$ cat src/rtl/oled_msg_streamer_pkg.sv
// -----------------------------------------------------------------------------
// oled_msg_streamer_pkg
// Shared definitions for the OLED message streamer: FSM state encoding,
// default widths/sizes, a few ASCII constants and the byte-select helper used
// to pick byte N out of the packed message parameter.
// -----------------------------------------------------------------------------
package oled_msg_streamer_pkg;

   localparam int DEF_DATA_W     = 8;
   localparam int DEF_MSG_LEN    = 5;
   localparam int DEF_GAP_CYCLES = 16;

   localparam logic [7:0] ASCII_A = 8'h41;
   localparam logic [7:0] ASCII_H = 8'h68;
   localparam logic [7:0] ASCII_E = 8'h65;
   localparam logic [7:0] ASCII_L = 8'h6C;
   localparam logic [7:0] ASCII_O = 8'h6F;

   typedef enum logic [1:0] {
      ST_IDLE = 2'd0,
      ST_SEND = 2'd1,
      ST_GAP  = 2'd2,
      ST_DONE = 2'd3
   } state_t;

   // Byte 0 is the most significant byte of the packed message (first
   // character of a string literal), so byte idx starts at this bit offset.
   function automatic int msg_lsb(input int idx, input int msg_len, input int data_w);
      return (msg_len - 1 - idx) * data_w;
   endfunction

endpackage

$ cat src/rtl/oled_msg_streamer_if.sv
// -----------------------------------------------------------------------------
// oled_msg_streamer_if
// Byte-sink link between the streamer and oled_controller.
//   data_out     : byte to the sink, valid while write_enable is high
//   write_enable : one-cycle strobe per byte
//   buffer_full  : sink backpressure, no byte may be issued while high
// Modports: master = streamer side, slave = sink side.
// -----------------------------------------------------------------------------
interface oled_msg_streamer_if
   import oled_msg_streamer_pkg::*;
#(
   parameter int DATA_W = DEF_DATA_W
);
   logic [DATA_W-1:0] data_out;
   logic              write_enable;
   logic              buffer_full;

   modport master (output data_out, output write_enable, input buffer_full);
   modport slave  (input data_out, input write_enable, output buffer_full);
endinterface

$ cat src/rtl/oled_msg_streamer.sv
// -----------------------------------------------------------------------------
// oled_msg_streamer
// Streams a compile-time message of MSG_LEN bytes to a byte sink as one-cycle
// write strobes, honouring sink backpressure. Supports one-shot or looping
// operation with a programmable inter-message gap, abort, and busy/done status.
//
// Ports:
//   clk, rst_n : clock, asynchronous active-low reset
//   start      : level-sampled; begins a message when idle
//   loop_en    : repeat the message; sampled on the last-byte edge only
//   abort      : return to idle at the next edge, no done pulse
//   sink       : master side of the byte-sink link (data/strobe/backpressure)
//   busy       : high while a message is in progress, including the done cycle
//   done       : one-cycle pulse after the final byte of a non-looping message
//   byte_idx   : index of the next byte to send
// All outputs are registered.
// -----------------------------------------------------------------------------
module oled_msg_streamer
   import oled_msg_streamer_pkg::*;
#(
   parameter int                        MSG_LEN    = DEF_MSG_LEN,
   parameter int                        DATA_W     = DEF_DATA_W,
   parameter logic [MSG_LEN*DATA_W-1:0] MSG        = "hello",
   parameter int                        GAP_CYCLES = DEF_GAP_CYCLES,
   parameter int                        IDX_W      = $clog2(MSG_LEN) + 1,
   parameter int                        GAP_W      = $clog2(GAP_CYCLES + 1) + 1
) (
   input  logic                      clk,
   input  logic                      rst_n,
   input  logic                      start,
   input  logic                      loop_en,
   input  logic                      abort,
   oled_msg_streamer_if.master       sink,
   output logic                      busy,
   output logic                      done,
   output logic [IDX_W-1:0]          byte_idx
);

   localparam logic [IDX_W-1:0] LAST_IDX = IDX_W'(MSG_LEN - 1);

   state_t            state_q;
   logic [DATA_W-1:0] data_q;
   logic              we_q;
   logic              busy_q;
   logic              done_q;
   logic [IDX_W-1:0]  idx_q;
   logic [GAP_W-1:0]  gap_q;
   logic [DATA_W-1:0] msg_byte;

   always_comb begin
      msg_byte = MSG[msg_lsb(int'(idx_q), MSG_LEN, DATA_W) +: DATA_W];
   end

   // NOTE: every register here is assigned with <= so all branches read the
   // pre-edge values; mixing in blocking assignments would create ordering
   // races between the state and its registered outputs.
   always_ff @(posedge clk or negedge rst_n) begin
      if (!rst_n) begin
         state_q <= ST_IDLE;
         data_q  <= '0;
         we_q    <= 1'b0;
         busy_q  <= 1'b0;
         done_q  <= 1'b0;
         idx_q   <= '0;
         gap_q   <= '0;
      end else if (abort) begin
         // data_q is deliberately held: a byte already strobed stays visible.
         state_q <= ST_IDLE;
         we_q    <= 1'b0;
         busy_q  <= 1'b0;
         done_q  <= 1'b0;
         idx_q   <= '0;
         gap_q   <= '0;
      end else begin
         case (state_q)
            ST_IDLE: begin
               we_q   <= 1'b0;
               done_q <= 1'b0;
               idx_q  <= '0;
               // busy_q is still high during the done pulse cycle, which is
               // spent in IDLE; a start seen then is ignored like any other
               // start while busy.
               if (start && !busy_q) begin
                  state_q <= ST_SEND;
                  busy_q  <= 1'b1;
               end else begin
                  busy_q <= 1'b0;
               end
            end

            ST_SEND: begin
               if (!sink.buffer_full) begin
                  data_q <= msg_byte;
                  we_q   <= 1'b1;
                  if (idx_q == LAST_IDX) begin
                     idx_q <= '0;
                     if (loop_en) begin
                        // With no gap the next pass starts on the very next
                        // edge, giving back-to-back strobes across passes.
                        if (GAP_CYCLES > 0) begin
                           state_q <= ST_GAP;
                           gap_q   <= GAP_W'(GAP_CYCLES);
                        end
                     end else begin
                        state_q <= ST_DONE;
                     end
                  end else begin
                     idx_q <= idx_q + IDX_W'(1);
                  end
               end else begin
                  we_q <= 1'b0;
               end
            end

            ST_GAP: begin
               we_q <= 1'b0;
               // Leaving at a count of 1 makes the gap exactly GAP_CYCLES
               // strobe-free cycles, because the first byte of the next pass
               // is issued one edge after re-entering SEND.
               if (gap_q == GAP_W'(1)) begin
                  state_q <= ST_SEND;
                  gap_q   <= '0;
               end else begin
                  gap_q <= gap_q - GAP_W'(1);
               end
            end

            ST_DONE: begin
               we_q    <= 1'b0;
               done_q  <= 1'b1;
               state_q <= ST_IDLE;
            end

            default: begin
               state_q <= ST_IDLE;
               we_q    <= 1'b0;
               busy_q  <= 1'b0;
               done_q  <= 1'b0;
               idx_q   <= '0;
               gap_q   <= '0;
            end
         endcase
      end
   end

   assign sink.data_out     = data_q;
   assign sink.write_enable = we_q;
   assign busy              = busy_q;
   assign done              = done_q;
   assign byte_idx          = idx_q;

endmodule

$ cat src/flat_wrapper.sv
// flat-port wrapper written by rule: the top's interface ports become plain ports
module oled_msg_streamer_flat import oled_msg_streamer_pkg::*;
#(
   parameter int                        MSG_LEN    = DEF_MSG_LEN,
   parameter int                        DATA_W     = DEF_DATA_W,
   parameter logic [MSG_LEN*DATA_W-1:0] MSG        = "     ",
   parameter int                        GAP_CYCLES = DEF_GAP_CYCLES,
   parameter int                        IDX_W      = $clog2(MSG_LEN) + 1,
   parameter int                        GAP_W      = $clog2(GAP_CYCLES + 1) + 1
)
  (clk, rst_n, start, loop_en, abort, busy, done, byte_idx, sink_data_out, sink_write_enable, sink_buffer_full);
  oled_msg_streamer_if #(.DATA_W(DATA_W)) sink_i ();
  input  logic clk;
  input  logic rst_n;
  input  logic start;
  input  logic loop_en;
  input  logic abort;
  output logic busy;
  output logic done;
  output logic [IDX_W-1:0] byte_idx;
  output wire logic [$bits(sink_i.data_out)-1:0] sink_data_out;
  output wire logic [$bits(sink_i.write_enable)-1:0] sink_write_enable;
  input wire logic [$bits(sink_i.buffer_full)-1:0] sink_buffer_full;
  assign sink_data_out = sink_i.data_out;
  assign sink_write_enable = sink_i.write_enable;
  assign sink_i.buffer_full = sink_buffer_full;
  oled_msg_streamer #(.MSG_LEN(MSG_LEN), .DATA_W(DATA_W), .MSG(MSG), .GAP_CYCLES(GAP_CYCLES), .IDX_W(IDX_W), .GAP_W(GAP_W)) u_core (.clk(clk), .rst_n(rst_n), .start(start), .loop_en(loop_en), .abort(abort), .sink(sink_i), .busy(busy), .done(done), .byte_idx(byte_idx));
endmodule
$ cat config.mk
export PLATFORM = ihp-sg13g2
export DESIGN_NAME = oled_msg_streamer_flat
export DESIGN_NICKNAME = d
export VERILOG_FILES = /design/src/rtl/oled_msg_streamer_pkg.sv /design/src/rtl/oled_msg_streamer_if.sv /design/src/rtl/oled_msg_streamer.sv /design/src/flat_wrapper.sv
export SDC_FILE = /design/constraint.sdc
export NUM_CORES = 1
export LEC_CHECK = 0
export BUFFER_PORTS_ARGS = -buffer_cell sg13g2_buf_2
export CAP_MARGIN = 20
export CORE_AREA = 30 30 93 96
export CTS_CLUSTER_SIZE = 4
export DETAILED_ROUTE_END_ITERATION = 6
export DIE_AREA = 0 0 123 126
export PLACE_DENSITY = 0.73
export SYNTH_ARGS = -nofsm -noshare
export SYNTH_HDL_FRONTEND = slang
export SYNTH_SLANG_ARGS = --single-unit
$ cat constraint.sdc
create_clock -name clk -period 1.31 [get_ports clk]
set_input_delay 0.131 -clock clk [delete_from_list [all_inputs] [get_ports clk]]
set_output_delay 0.131 -clock clk [all_outputs]
set_load 0.005 [all_outputs]
==> results of run 1 <==
==> area by class of cell <==
type	instances	area, µm²	share of cell area, %
flip-flops and latches	16	784	43.1
multi-input cells	77	753	41.4
repair buffers	21	176	9.67
tie cells	7	50.8	2.79
clock buffers	5	45.4	2.49
inverters	2	10.9	0.598
==> power groups by stage <==
stage	clock (W)	combinational [W]	sequential, W
after floorplan	0	0.0000514	0.000683
after global placement	0	0.0000644	0.000685
after detailed placement	0	0.0000654	0.000686
after CTS	0.000182	0.0000655	0.000676
after global routing	0.000198	0.0000756	0.000676
final	0.000176	0.0000660	0.000676
==> stage by stage <==
stage / hold WS (ns) / setup slack (ns) / std cells / utilization [%] / area [µm²]
finish: 0.126 / 0.314 / 128 / 45.4 / 1820
global placement: 0.302 / 0.370 / 123 / 44.3 / 1770
floorplan: 0.213 / 0.301 / 114 / - / 1730
detailed placement: 0.305 / 0.320 / 123 / 44.3 / 1770
CTS: 0.119 / 0.308 / 128 / 45.4 / 1820
global route: 0.111 / 0.215 / 128 / 45.4 / 1820
==> state kept, by name (all words and copies together) (netlist names) <==
name	cells
u_core.gap_q	6
u_core.byte_idx	4
u_core.state_q	2
u_core.busy	1
u_core.done	1
u_core.sink.data_out	1
u_core.sink.write_enable	1
==> worst paths after layout <==
check,to,slack (ns)
worst max-delay path,u_core.gap_q[4],0.31
worst min-delay path,u_core.gap_q[0],0.13
worst max register to register,u_core.gap_q[4],0.31
worst min register to register,u_core.done,0.31
max in group asynchronous,u_core.sink.data_out[5],0.90
min in group clk,u_core.sink.write_enable,0.15
==> cells in the mapped netlist, types with 2 or more instances <==
cell       n
mux2_1     2
nand3_1    7
xnor2_1    2
a21o_1     2
buf_1      9
a21oi_1    8
o21ai_1   11
nand2b_1   6
dfrbpq_1  16
nor4_1     2
nor2_1    11
nor2b_2    2
nor3_1     5
nor2b_1    4
nand2_1    7
inv_1      2
==> critical path: stages (launching register included) <==
cell	delay, ns
dfrbpq_1	0.25
nor2b_2	0.16
nand4_1	0.16
a21o_1	0.14
a221oi_1	0.13
==> per-layer routing <==
metal	track usage, %	vias up	routed length, µm
Metal1	-	413	-
Metal2	7.11	319	1700
Metal3	4.98	11	1440
Metal4	0	0	44
Metal5	0	-	0
==> cells by family (layout without fill, tap and decap cells) <==
| kind of cell | after synthesis | in the layout | synth area share, % |
|---|---|---|---|
| simple gates | 48 | 48 | 25.5 |
| flops | 16 | 16 | 46.4 |
| buf+inv | 14 | 28 | 8.59 |
| other cells | 1 | 7 | 0.430 |
| mux | 3 | 3 | 3.33 |
| xor+xnor | 3 | 3 | 2.58 |
| compound gates | 23 | 23 | 13.2 |
==> flow_summary.toml, run 1 <==
[power]
pwr-share-comb_pct = 7.2
pwr-share-clk_pct = 19.1
finalPower_w = 0.000918
p_seq_share_pct = 73.7
p_int_w = 0.000772
swShare_pct = 15.9
ir_drop_v = 0.00451
p_leak_nw = 143
powerDensity_nw_per_um2 = 504
switching_power_w = 0.000146

[drt]
drt-initial-drc-count = 37
via_per_inst = 5.80
antenna_left = 0
first_pass_iters = 4
post_drt_wl_per_cell_um = 24.8
drc_errors = 0
wirelength_um = 3180
vias = 743

[setup_path]
worst-setup-path-type = "register to register"
critPathLaunch = "u_core.byte_idx[2]"
cp-end-kind = "register"
cp.arrival_ns = 1.03
ff2ff_path_depth = 4
r2r_start = "u_core.byte_idx[2]"
crit_required_ns = 1.35
startpoint_type = "register"
crit_fanout = 7

[timing]
hold_viol = 0
skew_ns = 0.0117
fmax_ghz = 1.00
tns_ns = 0
drv_fanout = 0
setup_violations = 0
rsz0062_at_grt = "no"
min_period_ns = 0.996
period_share_pct = 76.0
worst_pin_slew_ns = 0.247
drv_slew = 0
slew_headroom_pct = 90.2

[layout]
drive_gt1_share_pct = 17.2
layout_common_cells = "18 x buf_2, 16 x dfrbpq_1, 11 x o21ai_1, 11 x nor2_1"
antenna_cells = 0
final_common_cell = "buf_2"
syn2layout_area_growth_pct = 7.73
final_nets = 136
n_fill_cell = 245

[yosys]
synth-seq-cells = 16
ys_seq_area_share_pct = 46.4
yosysTopAreaCell = "dfrbpq_1"
synth_area_um2 = 1690
ys_types = 28
avgSynthCellArea_um2 = 15.6
syn_inst = 108
synth.yosys.warnings = 1
synth_top_area_share_pct = 46.4
synthTopCellsByArea = "dfrbpq_1 46%, o21ai_1 5.9%, nor2_1 4.7%"
ys.flop_type = "dfrbpq_1"

[global_routing]
antenna_found_initial = 0
grt-ovfl-total = 0
grt_pass1_wl_um = 5020
track_usage_pct = 2.96
grt_max_degree = 9
grt_pass1_vias = 792

[die]
ios = 21
core_area_um2 = 4010
well_tap_count = 0
die_y_um = 126
rows = 17
start_util_pct = 42.1
die_w_um = 123
design.die.area_um2 = 15500

[clock_network]
htree_num_levels = 2
clk_pin_slew_worst_paths_ns = 0.06
cts.path.max_buffers = 2
ctsResizeCount = 0
ctsHoldBuffers = 0
clock_sinks = 16
numCtsBuffers = 5
cts_setup_buffers = 0
clkLatencyLatePin_ns = 0.18
cts-root-buf = "buf_2"
cts_tree = "done"

[flow_run]
cap_violations = 0

[placement]
place.port_buffers = 13
place_congestion = 0.511
dpl.hpwl_um = 2560

[hold_path]
hp-class = "input port to asynchronous set/reset pin"

[run_status]
status = "complete, no violations"
Power figures use the tool's default switching activity.
==> run 2, diff against run 1 <==
--- a/config.mk
+++ b/config.mk
@@ -5,13 +5,14 @@
 export SDC_FILE = /design/constraint.sdc
 export NUM_CORES = 1
 export LEC_CHECK = 0
+export ABC_AREA = 1
 export BUFFER_PORTS_ARGS = -buffer_cell sg13g2_buf_2
 export CAP_MARGIN = 20
 export CORE_AREA = 30 30 93 96
 export CTS_CLUSTER_SIZE = 4
 export DETAILED_ROUTE_END_ITERATION = 6
 export DIE_AREA = 0 0 123 126
-export PLACE_DENSITY = 0.73
+export PLACE_DENSITY = 0.72
 export SYNTH_ARGS = -nofsm -noshare
 export SYNTH_HDL_FRONTEND = slang
 export SYNTH_SLANG_ARGS = --single-unit
==> constraint.sdc (replaced) <==
create_clock -name clk -period 1 [get_ports clk]
set_input_delay 0.1 -clock clk [delete_from_list [all_inputs] [get_ports clk]]
set_output_delay 0.1 -clock clk [all_outputs]
set_load 0.005 [all_outputs]
==> run 2 against run 1 <==
Area after synthesis is 1.8% lower; die area is the same; non-clock buffer count grew 6; clock-buffer cell count stayed put; highest routed layer unchanged.
==> flow_summary.toml, run 2 <==
[drt]
vias = 780
wirelength_um = 2910
via_per_inst = 5.23
antenna_left = 0
first_pass_iters = 4
drc_errors = 0
post_drt_wl_per_cell_um = 19.5
drt-initial-drc-count = 55

[power]
switching_power_w = 0.000693
p_leak_nw = 139
ir_drop_v = 0.00635
powerDensity_nw_per_um2 = 1190
p_int_w = 0.00159
p_seq_share_pct = 55.8
swShare_pct = 30.4
pwr-share-clk_pct = 10.0
pwr-share-comb_pct = 34.2

[layout]
syn2layout_area_growth_pct = 15.9
antenna_cells = 0
layout_common_cells = "19 x o21ai_1, 19 x buf_2, 18 x nand2_1"
layoutNonFillerInstCount = 149
top_register = "u_core.gap_q"
largest_reg_flops = 6
drive_gt1_share_pct = 23.5
final_nets = 157

[timing]
min_period_ns = 0.935
tns_ns = 0
fmax_ghz = 1.07
slew_headroom_pct = 90.5
setup_violations = 0
drv_slew = 0
drv_fanout = 0
hold_viol = 0
period_share_pct = 93.5
worst_pin_slew_ns = 0.239
skew_ns = 0.00662

[yosys]
synth_area_um2 = 1660
syn_inst = 119
synth.yosys.warnings = 1
yosysTopAreaCell = "dfrbpq_1"
yosys-top-cells-count = "19 x o21ai_1, 18 x nand2_1, 17 x inv_1, 16 x dfrbpq_1, 13 x nor2_1"
avgSynthCellArea_um2 = 13.9
yosysMostFrequentCell = "o21ai_1"
synth_top_area_share_pct = 47.3
ys_types = 22
synthTopCellsByArea = "dfrbpq_1 47%, o21ai_1 10%, nand2_1 7.9%"
synth-seq-cells = 16
ys_seq_area_share_pct = 47.3
ys.flop_type = "dfrbpq_1"

[die]
die_y_um = 126
well_tap_count = 0
start_util_pct = 41.4
design.die.area_um2 = 15500
core_area_um2 = 4010
die_w_um = 123
rows = 17
ios = 21

[clock_network]
clock_sinks = 16
numCtsBuffers = 5
cts.path.max_buffers = 2
clk_pin_slew_worst_paths_ns = 0.05
cts-root-buf = "buf_2"
clkLatencyLatePin_ns = 0.18
ctsHoldBuffers = 0
htree_num_levels = 2
cts_tree = "done"

[setup_path]
cp-end-kind = "register"
ff2ff_path_depth = 6
r2r_start = "u_core.state_q[1]"
r2r_slack_ns = 0.06
crit_fanout = 6
crit_required_ns = 1.05
worst-setup-path-type = "register to register"
startpoint_type = "register"
r2r-end = "u_core.gap_q[3]"
cp.arrival_ns = 0.99

[placement]
place.port_buffers = 13
place_congestion = 0.502
placed_cells = 135
dpl.hpwl_um = 2300

[hold_path]
worstHoldStart = "sink_buffer_full"
hold_end = "u_core.sink.write_enable"
whs_path_depth = 2
hp-class = "input port to register"

[global_routing]
grt_pass1_vias = 754
grt-ovfl-total = 0
grt_max_degree = 9
track_usage_pct = 2.65
antenna_found_initial = 0
grt_pass1_wl_um = 4530

[run_status]
status = "complete, no violations"

[flow_run]
cap_violations = 0
[run 2: layout make-up]
cell class / count / area, µm²
flip-flops and latches: 16 / 787
repair buffers: 27 / 245
tie cells: 7 / 50.8
multi-input cells: 75 / 682
inverters: 19 / 111
clock buffers: 5 / 45.4
fillers: 240 / 2090
[run 2: logic make-up after synthesis]
kind of cell           after synthesis  synth area share (%)
flip-flops                          16                  47.3
XOR/XNOR                             3                  2.63
multiplexers                         1                  1.09
AND/OR/NAND/NOR                     50                  25.8
other                                1                 0.438
buffers and inverters               27                  11.2
AO/OA/AOI/OAI                       21                  11.6
[run 2: worst max-delay path: stages, from the launching register on]
cell	delay, ns
dfrbpq_1	0.23
nor3_2	0.19
nand2_1	0.12
nand2_2	0.05
nor2b_2	0.06
buf_4	0.09
o21ai_1	0.07
[run 2: per-stage QoR]
step                power, W  setup WS, ns  hold slack, ns  util (%)  instance area [µm²]
floorplan            0.00178        0.0999           0.161         -                 1700
detailed placement   0.00193       -0.0714           0.255      44.4                 1780
CTS                  0.00220        0.0247          0.0683      46.4                 1860
global placement     0.00192        0.0129           0.255      44.4                 1780
finish               0.00228        0.0649          0.0759      47.9                 1920
global route         0.00242       -0.0119          0.0560      47.9                 1920
[run 2: worst max-delay path by stage]
stage	start	end	slack, ns
floorplan	u_core.state_q[0]	u_core.byte_idx[1]	0.1
global placement	u_core.state_q[0]	u_core.byte_idx[3]	0.01
detailed placement	u_core.state_q[0]	u_core.byte_idx[1]	-0.07
CTS	u_core.state_q[0]	u_core.byte_idx[3]	0.02
global route	u_core.state_q[1]	u_core.gap_q[5]	-0.01
finish	u_core.state_q[1]	u_core.gap_q[3]	0.06
[run 2: what timing repair did]
item | 4_1_cts | 5_1_grt
endpoints found under the hold margin | 0 | 0
pin swaps | 1 | 1
setup buffers | 2 | 7
cloned | 0 | 0
gates resized for setup | 1 | 2
setup endpoints to repair | 4 | 8
[run 2: routing by layer]
| metal | GRT usage [%] | wire length (µm) | vias to the layer above |
|---|---|---|---|
| Metal1 | - | - | 432 |
| Metal2 | 6.36 | 1500 | 346 |
| Metal3 | 4.48 | 1400 | 2 |
| Metal4 | 0 | 10 | 0 |
| Metal5 | 0 | 0 | - |
[run 2: power by group through the flow]
stage | sequential [W] | clock, W | combinational, W
floorplan | 0.00125 | 0 | 0.000524
global placement | 0.00127 | 0 | 0.000644
detailed placement | 0.00128 | 0 | 0.000651
CTS | 0.00127 | 0.000238 | 0.000692
global route | 0.00129 | 0.000257 | 0.000876
finish | 0.00127 | 0.000228 | 0.000779
